$ cat src/rtl/mux2_out_fifo_pkg.sv
// mux2_out_fifo_pkg: shared defaults and sizing helper for the mux capture path
//   DATA_W_DEF : default mux word width
//   DEPTH_DEF  : default FIFO depth
//   clog2()    : ceiling log2 usable in parameter expressions
package mux2_out_fifo_pkg;
  localparam int DATA_W_DEF = 4;
  localparam int DEPTH_DEF = 8;
  function automatic int clog2(input int v);
    int r;
    r = 0;
    while ((1 << r) < v) r++;
    return r;
  endfunction
endpackage

$ cat src/rtl/mux2_fifo_mem.sv
// mux2_fifo_mem: DEPTH x W register file, one write port, one async read port
//   clk     : write clock
//   we_i    : write enable
//   waddr_i : write address
//   wdata_i : write data
//   raddr_i : read address
//   rdata_o : combinational read of mem[raddr_i]
module mux2_fifo_mem #(
  parameter int W = 5,
  parameter int DEPTH = 8,
  parameter int AW = 3
) (
  input  logic          clk,
  input  logic          we_i,
  input  logic [AW-1:0] waddr_i,
  input  logic [W-1:0]  wdata_i,
  input  logic [AW-1:0] raddr_i,
  output logic [W-1:0]  rdata_o
);
  logic [W-1:0] mem_q [DEPTH];
  always_ff @(posedge clk)
    if (we_i) mem_q[waddr_i] <= wdata_i;
  assign rdata_o = mem_q[raddr_i];
endmodule

$ cat src/rtl/mux2_out_fifo.sv
// mux2_out_fifo: FIFO capture of tagged mux words with valid/ready drain and sticky overflow
//   clk, rst                     : clock, synchronous active-high reset
//   in_valid_i/in_data_i/in_sel_i: mux word offered each cycle with its select tag
//   in_ready_o                   : space available (not full)
//   out_valid_o/out_data_o/out_sel_o : head entry, zeroed when empty
//   out_ready_i                  : consumer takes head
//   count_o, full_o, empty_o     : occupancy status
//   overflow_o, clear_ovf_i      : sticky dropped-word flag and its clear
module mux2_out_fifo
  import mux2_out_fifo_pkg::*;
#(
  parameter int DATA_W = DATA_W_DEF,
  parameter int DEPTH = DEPTH_DEF,
  localparam int AW = clog2(DEPTH),
  localparam int CNT_W = AW + 1
) (
  input  logic              clk,
  input  logic              rst,
  input  logic              in_valid_i,
  input  logic [DATA_W-1:0] in_data_i,
  input  logic              in_sel_i,
  output logic              in_ready_o,
  output logic              out_valid_o,
  output logic [DATA_W-1:0] out_data_o,
  output logic              out_sel_o,
  input  logic              out_ready_i,
  output logic [CNT_W-1:0]  count_o,
  output logic              full_o,
  output logic              empty_o,
  output logic              overflow_o,
  input  logic              clear_ovf_i
);
  logic [AW:0] wr_q, wr_d, rd_q, rd_d;
  logic [CNT_W-1:0] count_q, count_d;
  logic ovf_q, ovf_d;
  logic push, pop;
  logic [DATA_W:0] head;
  assign empty_o = wr_q == rd_q;
  assign full_o = (wr_q[AW] != rd_q[AW]) && (wr_q[AW-1:0] == rd_q[AW-1:0]);
  // full gates push regardless of a same-cycle pop, so a slot never opens early
  assign push = in_valid_i & ~full_o;
  assign pop = ~empty_o & out_ready_i;
  always_comb begin
    wr_d = wr_q + (AW+1)'(push);
    rd_d = rd_q + (AW+1)'(pop);
    count_d = count_q + CNT_W'(push) - CNT_W'(pop);
    // a new drop outranks clear so no event is lost
    ovf_d = (in_valid_i & full_o) | (ovf_q & ~clear_ovf_i);
  end
  always_ff @(posedge clk) begin
    if (rst) begin
      wr_q <= '0;
      rd_q <= '0;
      count_q <= '0;
      ovf_q <= 1'b0;
    end else begin
      wr_q <= wr_d;
      rd_q <= rd_d;
      count_q <= count_d;
      ovf_q <= ovf_d;
    end
  end
  mux2_fifo_mem #(.W(DATA_W + 1), .DEPTH(DEPTH), .AW(AW)) u_mem (
    .clk(clk),
    .we_i(push & ~rst),
    .waddr_i(wr_q[AW-1:0]),
    .wdata_i({in_sel_i, in_data_i}),
    .raddr_i(rd_q[AW-1:0]),
    .rdata_o(head)
  );
  assign in_ready_o = ~full_o;
  assign out_valid_o = ~empty_o;
  assign out_data_o = empty_o ? '0 : head[DATA_W-1:0];
  assign out_sel_o = empty_o ? 1'b0 : head[DATA_W];
  assign count_o = count_q;
  assign overflow_o = ovf_q;
endmodule

$ cat config.mk
export PLATFORM = ihp-sg13g2
export DESIGN_NAME = mux2_out_fifo
export DESIGN_NICKNAME = d
export VERILOG_FILES = /design/src/rtl/mux2_out_fifo_pkg.sv /design/src/rtl/mux2_fifo_mem.sv /design/src/rtl/mux2_out_fifo.sv
export SDC_FILE = /design/constraint.sdc
export NUM_CORES = 1
export LEC_CHECK = 0
export ABC_AREA = 1
export BUFFER_PORTS_ARGS = -buffer_cell sg13g2_buf_2
export CAP_MARGIN = 0
export CORE_MARGIN = 25
export CORE_UTILIZATION = 60
export CTS_BUF_LIST = sg13g2_buf_4
export CTS_CLUSTER_DIAMETER = 40
export CTS_CLUSTER_SIZE = 4
export DETAILED_ROUTE_END_ITERATION = 10
export PLACE_DENSITY_LB_ADDON = 0.2
export SYNTH_ARGS = -nofsm -noshare
export SYNTH_HDL_FRONTEND = slang
export SYNTH_SLANG_ARGS = --single-unit
$ cat constraint.sdc
create_clock -name clk -period 1.5 [get_ports clk]
set_input_delay 0.15 -clock clk [delete_from_list [all_inputs] [get_ports clk]]
set_output_delay 0.15 -clock clk [all_outputs]
set_load 0.05 [all_outputs]
# Yosys cells after proc, flatten, opt, wreduce, memory -nomap -nowiden
# Memory sizes are Yosys's and may differ from the RTL's. A register that Yosys moved wholly into a read port is not among the register bits.
# Index checks and enable logic that the tools add are counted.
# Widths: inputs -> output; s select.
[word_totals]
register_bits = 13
mem_bits_rw = 40
input_bits = 10
out_inout_bits = 14
word_cells = 28
n_memories = 1
[mem_list]
columns = ["name", "depth", "width", "rd", "rd_ports_with_merged_regs", "write_ports", "line_no", "source"]
rows = [
  ["u_mem.mem_q", 8, 5, 1, 1, 1, "mux2_fifo_mem.sv:20", "logic [W-1:0] mem_q [DEPTH];"],
]
[op_classes]
addsub = 4
n_eq_ne = 3
muxes = 5
bitwise = 10
n_reduce_logical = 1
[ops]
columns = ["cell", "n"]
rows = [
  ["$add 4x1->4", 3],
  ["$and 1x1->1", 5],
  ["$eq 4x4->1", 1],
  ["$mux 4", 1],
  ["$not 1->1", 4],
  ["$sub 4x1->4", 1],
  ["$eq 3x3->1", 1],
  ["$mux 1", 3],
  ["$mux 3", 1],
  ["$logic_and 1x1->1", 1],
  ["$ne 1x1->1", 1],
  ["$or 1x1->1", 1],
]

# Depth between registers and ports, before layout
# Gate-level depths: netlist of run 1.
[logic_depth]
ltp_word = 7
ltp_mapped = 12
mapped_depth_nobuf = 11

# Hierarchy
# A second synthesis of run 1 with hierarchy kept.
[unflattened]
hier_cells = 365
hier_area_um2 = 5149.3
[by_module_without_submodules]
columns = ["module", "n_inst", "cells_each", "area_each_um2", "seq_area_each_um2"]
rows = [
  ["mux2_fifo_mem", 1, 266, 3757.6, 1959.6],
  ["mux2_out_fifo", 1, 99, 1391.6, 636.9],
]

# Worst setup path after synthesis of run 1
# No wires, ideal clock.
[synth_path]
kind = "register to register"
from = "register wr_q[1]"
to = "register count_q[3] (netlist: count_o[3])"
setup_ns = 0.118
t_arrival_ns = 1.364
required_time_ns = 1.382
path_slack_ns = 0.019
path_stages_with_launch = 12
path_buffers = 1
synth_period_minus_slack_ns = 1.481
cell_sequence = "dfrbpq_1 -> buf_8 -> xor2_1 -> nor2_2 -> nand3_1 -> nand2_2 -> nand2_2 -> a21oi_2 -> nand3_1 -> nand2_1 -> nand2b_2 -> nor2b_1"
[synth_between]
elab_chain_len = 6
elab_cells_between_ends = 9
classes_between = "add/sub (2); eq/ne (2); bitwise (4); reduce/logical (1)"
[synth_lines]
columns = ["item", "line_no", "source"]
rows = [
  ["start: declaration", "mux2_out_fifo.sv:33", "logic [AW:0] wr_q, wr_d, rd_q, rd_d;"],
  ["start signal: assignment", "mux2_out_fifo.sv:57", "wr_q <= wr_d;"],
  ["$eq 3x3->1", "mux2_out_fifo.sv:39", "assign full_o = (wr_q[AW] != rd_q[AW]) && (wr_q[AW-1:0] == rd_q[AW-1:0]);"],
  ["$logic_and 1x1->1", "mux2_out_fifo.sv:39", ""],
  ["$not 1->1", "--", ""],
  ["named net in_ready_o", "mux2_out_fifo.sv:22", "output logic in_ready_o,"],
  ["$and 1x1->1", "mux2_out_fifo.sv:41", "assign push = in_valid_i & ~full_o;"],
  ["$add 4x1->4", "mux2_out_fifo.sv:46", "count_d = count_q + CNT_W'(push) - CNT_W'(pop);"],
  ["$sub 4x1->4", "mux2_out_fifo.sv:46", ""],
  ["end signal: assignment", "mux2_out_fifo.sv:59", "count_q <= count_d;"],
  ["end: declaration", "mux2_out_fifo.sv:34", "logic [CNT_W-1:0] count_q, count_d;"],
]
# The timed path passes the listed nets, and every way through them passes these cells.
# A chain may end at the register's enable or synchronous reset.

# Worst setup path in the final report of run 1
[layout_path]
from = "register wr_q[1]"
to = "output out_data_o[0]"
[layout_between]
elab_chain_len = 2
[layout_lines]
columns = ["item", "line_no", "source"]
rows = [
  ["$eq 4x4->1", "mux2_out_fifo.sv:38", "assign empty_o = wr_q == rd_q;"],
  ["$mux 4", "mux2_out_fifo.sv:73", "assign out_data_o = empty_o ? '0 : head[DATA_W-1:0];"],
  ["end: declaration", "mux2_out_fifo.sv:24", "output logic [DATA_W-1:0] out_data_o,"],
]
# Every way passes these cells.

==> impl_metrics.json, run 1 <==
{
  "status": "finished clean",
  "cts_max_level": 3,
  "crit_chain": "xor2_1, nor2_2, nand3_1, buf_2, o21ai_1, a21oi_1, buf_2",
  "start_kind": "register",
  "grt_usage_pct": 5.85,
  "cap_violations": 0,
  "grt-busiest-layer": "Metal2",
  "synth_cell_types": 28,
  "ys_ff_latch": 53,
  "synth_commonest_cells": "o21ai_1, dfrbpq_1, nand2_1, inv_1, nor2_1",
  "initial_utilization_pct": 62.8,
  "ios": 24,
  "cts_buffers": 9,
  "fillers": 372,
  "period_share_pct": 94.3,
  "power_density_nw_per_um2": 589,
  "yosys_warnings": 1,
  "tapCellCount": 0,
  "crit_required_ns": 1.35,
  "critPathMostFrequentCell": "buf_2",
  "multiInputGateArea_um2": 1980,
  "wl_metal2_um": 4650,
  "grtUsagemetal4_pct": 0,
  "clkTransAtPathRegs_ns": 0.05,
  "ant_nets": 0,
  "r2r_setup_slack_ns": 0.11,
  "synthFlopType": "dfrbpq_1",
  "utilization_pct": 73.8,
  "r2r-end": "u_mem.mem_q[5][2]",
  "dr.pass1.iters": 5,
  "drive_gt1_share_pct": 16.7,
  "place_ws_ns": 0.0953,
  "max_freq_mhz": 707,
  "wl_metal3_um": 3510,
  "setup_slack_ns": 0.0851,
  "diodes": 0,
  "grt_max_degree": 9,
  "nets": 415,
  "dieWidth_um": 140,
  "hold_class": "in2reg",
  "drv_fanout": 0,
  "synth_area_per_cell_um2": 15.9,
  "via_per_inst": 5.53,
  "hold_viol_final": 0,
  "crit_fanout": 8,
  "port_buffers": 23,
  "yosysTopAreaCell": "dfrbpq_1",
  "gp_congestion": 0.510,
  "root_buffer": "buf_4",
  "tightestPinTransition_ns": 0.212,
  "hpwl_um": 6310,
  "routedWlPerCell_um": 20.5,
  "coreArea_um2": 7760,
  "rsz0062_at_grt": "true",
  "synth_top_area_share_pct": 53.2,
  "die-area_um2": 19600,
  "drt_iter0_markers": 174,
  "leakage_nw": 152,
  "tritoncts": "done",
  "r2r_cells": 10,
  "vdd_drop_max_mv": 10.7,
  "grt_first_pass_wirelength_um": 13200,
  "area_delta_synth_final_pct": 17.5,
  "ys_seq_area_share_pct": 53.2,
  "drcViolationCount": 0,
  "grt.metal2_usage_pct": 15.2,
  "clockBufferDepth": 2,
  "cpMaxStageDelayCell": "dfrbpq_1",
  "place_area_um2": 5460,
  "antenna_found_initial": 0,
  "register_area_um2": 2600,
  "fp-row-count": 23,
  "die_y_um": 140,
  "num_vias": 2247,
  "report.final.slew_viol_count": 0,
  "maxSlewHeadroom_pct": 91.6,
  "clock_latency_ns": 0.23,
  "design_area_um2": 5730,
  "metal3_usage_pct": 8.92,
  "max_stage_delay_ns": 0.28,
  "arrival_ns": 1.26,
  "critPathCaptureType": "output port",
  "synthTopCellsByArea": "dfrbpq_1, o21ai_1, nand2_1",
  "grt_pass1_vias": 2217,
  "path_class": "reg2out",
  "crit_path_start": "wr_q[1]",
  "netlist_instances": 307,
  "dr_wl_metal4_um": 174,
  "synthesis.area_um2": 4880,
  "holdWs_ns": 0.100,
  "period_minus_slack_ns": 1.41,
  "totalWireLength_um": 8340,
  "skew_ns": 0.00636,
  "gr-total-overflow": 0,
  "cts_num_sinks": 53,
  "synth.most_common_cell": "o21ai_1",
  "setup_viol": 0,
  "endpoint": "out_data_o[0]",
  "reg2reg_from": "wr_q[0]"
}
-- what timing repair did --
item                       CTS  global route
pin swaps                    0             4
hold buffers                 0             0
gates resized for setup      1            21
setup buffers                0             6
setup endpoints to repair    4            23
-- worst min-delay path by stage --
stage	start	end	slack [ns]	cells after the start
floorplan	rst	rd_q[0]	0.21	1
global placement	u_mem.mem_q[5][4]	u_mem.mem_q[5][4]	0.28	2
detailed placement	u_mem.mem_q[2][1]	u_mem.mem_q[2][1]	0.28	2
CTS	rst	wr_q[3]	0.1	2
global route	rst	overflow_o	0.1	2
finish	rst	wr_q[3]	0.10	2
-- logic make-up after synthesis --
family | share of synthesized area, %
flip-flops | 53.2
AND/OR/NAND/NOR | 20.0
XOR/XNOR | 2.98
other | 0.149
buffers and inverters | 6.03
AO/OA/AOI/OAI | 15.7
multiplexers | 1.86
-- area by class of cell --
type | instances | share of cell area (%)
sequential | 53 | 45.3
timing repair buffer | 49 | 8.20
inverter | 26 | 2.53
tie | 53 | 6.71
clock inverter | 3 | 0.285
multi-input combinational | 213 | 34.6
clock buffer | 9 | 2.28
-- power breakdown --
| group | internal, mW | switching [mW] |
|---|---|---|
| Combinational | 0.249 | 0.391 |
| Sequential | 2.14 | 0.0685 |
| Clock | 0.227 | 0.297 |
| Total | 2.62 | 0.756 |
-- placed cells by master, fill, tap and decap left out, types with 8 or more instances in the layout --
cell	instances
inv_1	27
buf_2	32
nand3_1	11
a21oi_1	15
o21ai_1	61
nor2_1	17
nand2_1	49
buf_1	13
tiehi	53
nor3_1	8
nand2_2	9
dfrbpq_1	52
buf_4	10
-- through the flow --
step / power, mW / setup TNS [ns] / cells
floorplan: 2.68 / 0 / 359
global placement: 2.82 / 0 / 388
detailed placement: 2.83 / 0 / 388
CTS: 3.35 / 0 / 400
global route: 3.52 / -0.0517 / 406
finish: 3.37 / 0 / 406
-- sequential cells by signal (all words and copies together), names as in the netlist --
name,flops
overflow_o,1
rd_q,4
u_mem.mem_q,40
wr_q,4
count_o,4
-- worst max-delay path, delay by kind of cell (launching register included) --
family	cells	cell delay, ns
buffers and inverters	2	0.31
DFF	1	0.28
and+or+nand+nor	2	0.21
xor gates and xnor gates	1	0.11
AOI/OAI and AO/OA	2	0.11
-- routing by layer --
metal / part of all wire, % / vias up
Metal1: - / 1195
Metal2: 56 / 1005
Metal3: 42 / 47
Metal4: 2.1 / 0
Metal5: 0 / -
Power figures use the tool's default switching activity.
==> run 2: changes to the inputs <==
--- a/config.mk
+++ b/config.mk
@@ -8,13 +8,15 @@
 export ABC_AREA = 1
 export BUFFER_PORTS_ARGS = -buffer_cell sg13g2_buf_2
 export CAP_MARGIN = 0
+export CELL_PAD_IN_SITES_DETAIL_PLACEMENT = 1
+export CELL_PAD_IN_SITES_GLOBAL_PLACEMENT = 2
 export CORE_MARGIN = 25
-export CORE_UTILIZATION = 60
+export CORE_UTILIZATION = 30
 export CTS_BUF_LIST = sg13g2_buf_4
 export CTS_CLUSTER_DIAMETER = 40
 export CTS_CLUSTER_SIZE = 4
 export DETAILED_ROUTE_END_ITERATION = 10
-export PLACE_DENSITY_LB_ADDON = 0.2
+export PLACE_DENSITY_LB_ADDON = 0.1
 export SYNTH_ARGS = -nofsm -noshare
 export SYNTH_HDL_FRONTEND = slang
 export SYNTH_SLANG_ARGS = --single-unit
==> run 2 against run 1 <==
Register-to-register slack better by 0.04 ns. Largest cell class unchanged. Critical path depth unchanged. Cell area rose by 0.70%. Critical path type unchanged. Core utilization fell by 37 points. Clock skew shrank 0.0028 ns. Power increased by 0.98%. Sequential power hardly changed.
==> impl_metrics.json, run 2 (synthesis gave the netlist of run 1 again) <==
{
  "area_delta_synth_final_pct": 18.3,
  "root_buffer": "buf_4",
  "r2r_cells": 11,
  "path_class": "reg2out",
  "clockBufferDepth": 2,
  "drcViolationCount": 0,
  "fillers": 1160,
  "finalSetupTns_ns": 0,
  "clock_latency_ns": 0.23,
  "final_cell_mix": "o21ai_1, tiehi, dfrbpq_1",
  "die-area_um2": 31500,
  "r2r_setup_slack_ns": 0.15,
  "ant_nets": 0,
  "critPathCaptureType": "output port",
  "cts_hold_buf": 0,
  "arrival_ns": 1.23,
  "clkTransAtPathRegs_ns": 0.05,
  "grt_max_degree": 9,
  "setup_viol": 0,
  "top_register": "u_mem.mem_q",
  "num_vias": 2193,
  "crit_required_ns": 1.35,
  "routedWlPerCell_um": 23.9,
  "status": "finished clean",
  "max_freq_mhz": 724,
  "gr-total-overflow": 0,
  "drive_gt1_share_pct": 17.2,
  "dp.cells": 391,
  "grt_first_pass_wirelength_um": 15400,
  "coreArea_um2": 15800,
  "skew_ns": 0.00360,
  "final_common_cell": "o21ai_1",
  "diodes": 0,
  "r2r-end": "count_o[3]",
  "hold_viol_final": 0,
  "cts_max_level": 3,
  "tapCellCount": 0,
  "dr.pass1.iters": 4,
  "dieWidth_um": 178,
  "reg2reg_from": "wr_q[0]",
  "holdWs_ns": 0.113,
  "fp-row-count": 33,
  "period_share_pct": 92.1,
  "drt_iter0_markers": 62,
  "power_mw": 3.41,
  "crit_fanout": 6,
  "period_minus_slack_ns": 1.38,
  "cap_violations": 0,
  "utilization_pct": 36.5,
  "hold_class": "in2reg",
  "multiInputGateArea_um2": 1990,
  "grt_usage_pct": 4.42,
  "leakage_nw": 611,
  "via_per_inst": 5.39,
  "vdd_drop_max_mv": 14.2,
  "crit_path_start": "rd_q[1]",
  "port_buffers": 23,
  "report.final.slew_viol_count": 0,
  "final_cells": 407,
  "start_kind": "register",
  "rsz0062_at_grt": "true",
  "grt_pass1_vias": 2423,
  "antenna_found_initial": 0,
  "largest_register_ffs": 40,
  "cts_num_sinks": 53,
  "cts_buffers": 9,
  "endpoint": "out_sel_o",
  "gp_congestion": 0.505,
  "totalWireLength_um": 9730,
  "initial_utilization_pct": 30.9,
  "hpwl_um": 7610,
  "power_density_nw_per_um2": 590,
  "tritoncts": "done",
  "ios": 24,
  "die_y_um": 178,
  "register_area_um2": 2600,
  "nets": 416,
  "tightestPinTransition_ns": 0.266,
  "drv_fanout": 0,
  "maxSlewHeadroom_pct": 89.4
}
[run 2: final cells by class]
type	count	area share, %
sequential	53	45.0
multi-input combinational	213	34.5
timing repair buffer	50	8.65
tie	53	6.67
inverter	26	2.61
clock buffer	9	2.26
clock inverter	3	0.283
[run 2: timing repair]
| item | in CTS | in global routing |
|---|---|---|
| cloned | 0 | 0 |
| gates resized for setup | 5 | 19 |
| setup endpoints to repair | 4 | 34 |
| pin swaps | 0 | 2 |
| setup buffers | 0 | 4 |
[run 2: worst min-delay path by stage]
stage,start,end,cells past startpoint,slack [ns]
detailed placement,u_mem.mem_q[5][4],u_mem.mem_q[5][4],2,0.28
global route,in_valid_i,overflow_o,3,0.09
global placement,u_mem.mem_q[7][4],u_mem.mem_q[7][4],2,0.28
finish,in_valid_i,overflow_o,3,0.11
CTS,in_valid_i,overflow_o,3,0.1
floorplan,rst,rd_q[0],1,0.21
[run 2: metal layers]
layer | global-route usage [%] | routed length (um)
Metal2 | 10.8 | 5220
Metal4 | 0 | 66
Metal3 | 7.29 | 4450
Metal5 | 0 | 0
[run 2: worst max-delay path: stages, from the launching register on]
cell,delay [ns]
dfrbpq_1,0.24
xor2_1,0.15
nor2_2,0.06
nand3_1,0.07
buf_4,0.13
o21ai_1,0.05
a21oi_1,0.11
buf_2,0.18
[run 2: power by group]
group / switching, mW / internal [mW]
sequential: 0.0723 / 2.14
clock: 0.316 / 0.228
combinational: 0.400 / 0.250
[run 2: stage by stage]
stage,worst slack (ns),area (um^2)
after detailed placement,0.0891,5490
after global routing,-0.0236,5770
after floorplan,0.0187,5250
final,0.118,5770
after global placement,0.123,5490
after CTS,0.00573,5650
==> run 3: changes to the inputs <==
==> constraint.sdc (replaced) <==
create_clock -name clk -period 1.71 [get_ports clk]
set_input_delay 0.171 -clock clk [delete_from_list [all_inputs] [get_ports clk]]
set_output_delay 0.171 -clock clk [all_outputs]
set_load 0.05 [all_outputs]
==> run 3 against run 2 <==
Wire length shrank 1.5%. Combinational power shrank 18%. Register-to-register slack improved by 0.10 ns. Critical path depth down 1. Global-route usage hardly changed. Highest routed layer unchanged.
==> impl_metrics.json, run 3 (synthesis gave the netlist of run 1 again) <==
{
  "r2r_cells": 8,
  "wl_metal3_um": 4400,
  "setup_viol": 0,
  "die-area_um2": 31500,
  "grt_first_pass_wirelength_um": 15700,
  "cts_num_sinks": 53,
  "clkTransAtPathRegs_ns": 0.06,
  "crit_required_ns": 1.54,
  "antenna_found_initial": 0,
  "power_mw": 2.96,
  "gp_congestion": 0.515,
  "ios": 24,
  "maxSlewHeadroom_pct": 90.6,
  "totalWireLength_um": 9590,
  "crit_fanout": 8,
  "drv_fanout": 0,
  "cts_max_level": 3,
  "coreArea_um2": 15800,
  "tightestPinTransition_ns": 0.235,
  "grt_usage_pct": 4.47,
  "cts_buffers": 9,
  "ant_nets": 0,
  "initial_utilization_pct": 30.9,
  "grt_max_degree": 9,
  "max_freq_mhz": 648,
  "status": "finished clean",
  "wl_metal2_um": 5070,
  "dieWidth_um": 178,
  "fp-row-count": 33,
  "final_common_cell": "o21ai_1",
  "clockBufferDepth": 2,
  "drive_gt1_share_pct": 14.8,
  "finalSetupTns_ns": 0,
  "setup_slack_ns": 0.167,
  "dr_wl_metal4_um": 112,
  "largest_register_ffs": 40,
  "hpwl_um": 7570,
  "cap_violations": 0,
  "nets": 407,
  "vdd_drop_max_mv": 6.99,
  "top_register": "u_mem.mem_q",
  "gr-total-overflow": 0,
  "drt_iter0_markers": 60,
  "grt_pass1_vias": 2359,
  "via_per_inst": 5.37,
  "tritoncts": "done",
  "area_delta_synth_final_pct": 14.9,
  "tapCellCount": 0,
  "start_kind": "register",
  "place_ws_ns": 0.215,
  "die_y_um": 178,
  "r2r_setup_slack_ns": 0.25,
  "r2r-end": "u_mem.mem_q[6][0]",
  "leakage_nw": 618,
  "arrival_ns": 1.37,
  "hold_class": "in2reg",
  "period_share_pct": 90.2,
  "drcViolationCount": 0,
  "period_minus_slack_ns": 1.54,
  "rsz0062_at_grt": "false",
  "num_vias": 2136,
  "endpoint": "out_data_o[0]",
  "reg2reg_from": "wr_q[3]",
  "clock_latency_ns": 0.24,
  "diodes": 0,
  "report.final.slew_viol_count": 0,
  "routedWlPerCell_um": 24.1,
  "hold_viol_final": 0,
  "power_density_nw_per_um2": 528,
  "skew_ns": 0.00663,
  "critPathCaptureType": "output port",
  "path_class": "reg2out",
  "utilization_pct": 35.4,
  "final_cell_mix": "o21ai_1, dfrbpq_1, tiehi",
  "root_buffer": "buf_4",
  "crit_path_start": "rd_q[2]",
  "dr.pass1.iters": 3,
  "port_buffers": 23
}
## run 3: cell type report
type                            instances  area (um^2)
Fill cell                            1179        10200
Sequential cell                        53         2600
Clock buffer                            9          131
Multi-Input combinational cell        213         1980
Tie cell                               53          385
Timing Repair Buffer                   41          350
Clock inverter                          3         16.3
Inverter                               26          145
## run 3: where the power goes
| part | total, mW | switching [mW] | internal, mW |
|---|---|---|---|
| clock network | 0.485 | 0.285 | 0.200 |
| logic | 0.535 | 0.343 | 0.191 |
| registers | 1.94 | 0.0628 | 1.88 |
## run 3: layer usage
metal	vias to the layer above	GRT usage, %	part of all wire (%)
Metal2	948	11.0	53
Metal4	0	0.186	1.2
Metal1	1177	-	-
Metal3	11	7.14	46
Metal5	-	0	0
## run 3: how the worst min path moves through the flow
stage	start	end	slack, ns	cells after the start
floorplan	rst	rd_q[0]	0.23	1
global placement	u_mem.mem_q[5][1]	u_mem.mem_q[5][1]	0.28	2
detailed placement	u_mem.mem_q[5][1]	u_mem.mem_q[5][1]	0.28	2
CTS	clear_ovf_i	overflow_o	0.11	3
global route	clear_ovf_i	overflow_o	0.11	3
finish	clear_ovf_i	overflow_o	0.13	3
## run 3: critical path: stages (launching register included)
cell	delay (ns)
dfrbpq_1	0.27
buf_2	0.16
buf_2	0.17
mux2_1	0.20
a22oi_1	0.08
a21oi_1	0.10
buf_2	0.17
## run 3: stage by stage
step,instances,area [um^2],hold WS [ns]
final,398,5600,0.130
after global routing,398,5600,0.111
after CTS,398,5590,0.113
after detailed placement,386,5450,0.280
after global placement,386,5450,0.278
after floorplan,359,5250,0.230
## run 3: repair_timing
action,CTS,global route
endpoints found under the setup margin,2,4
setup buffers,0,0
hold buffers,0,0
gates resized for setup,1,5
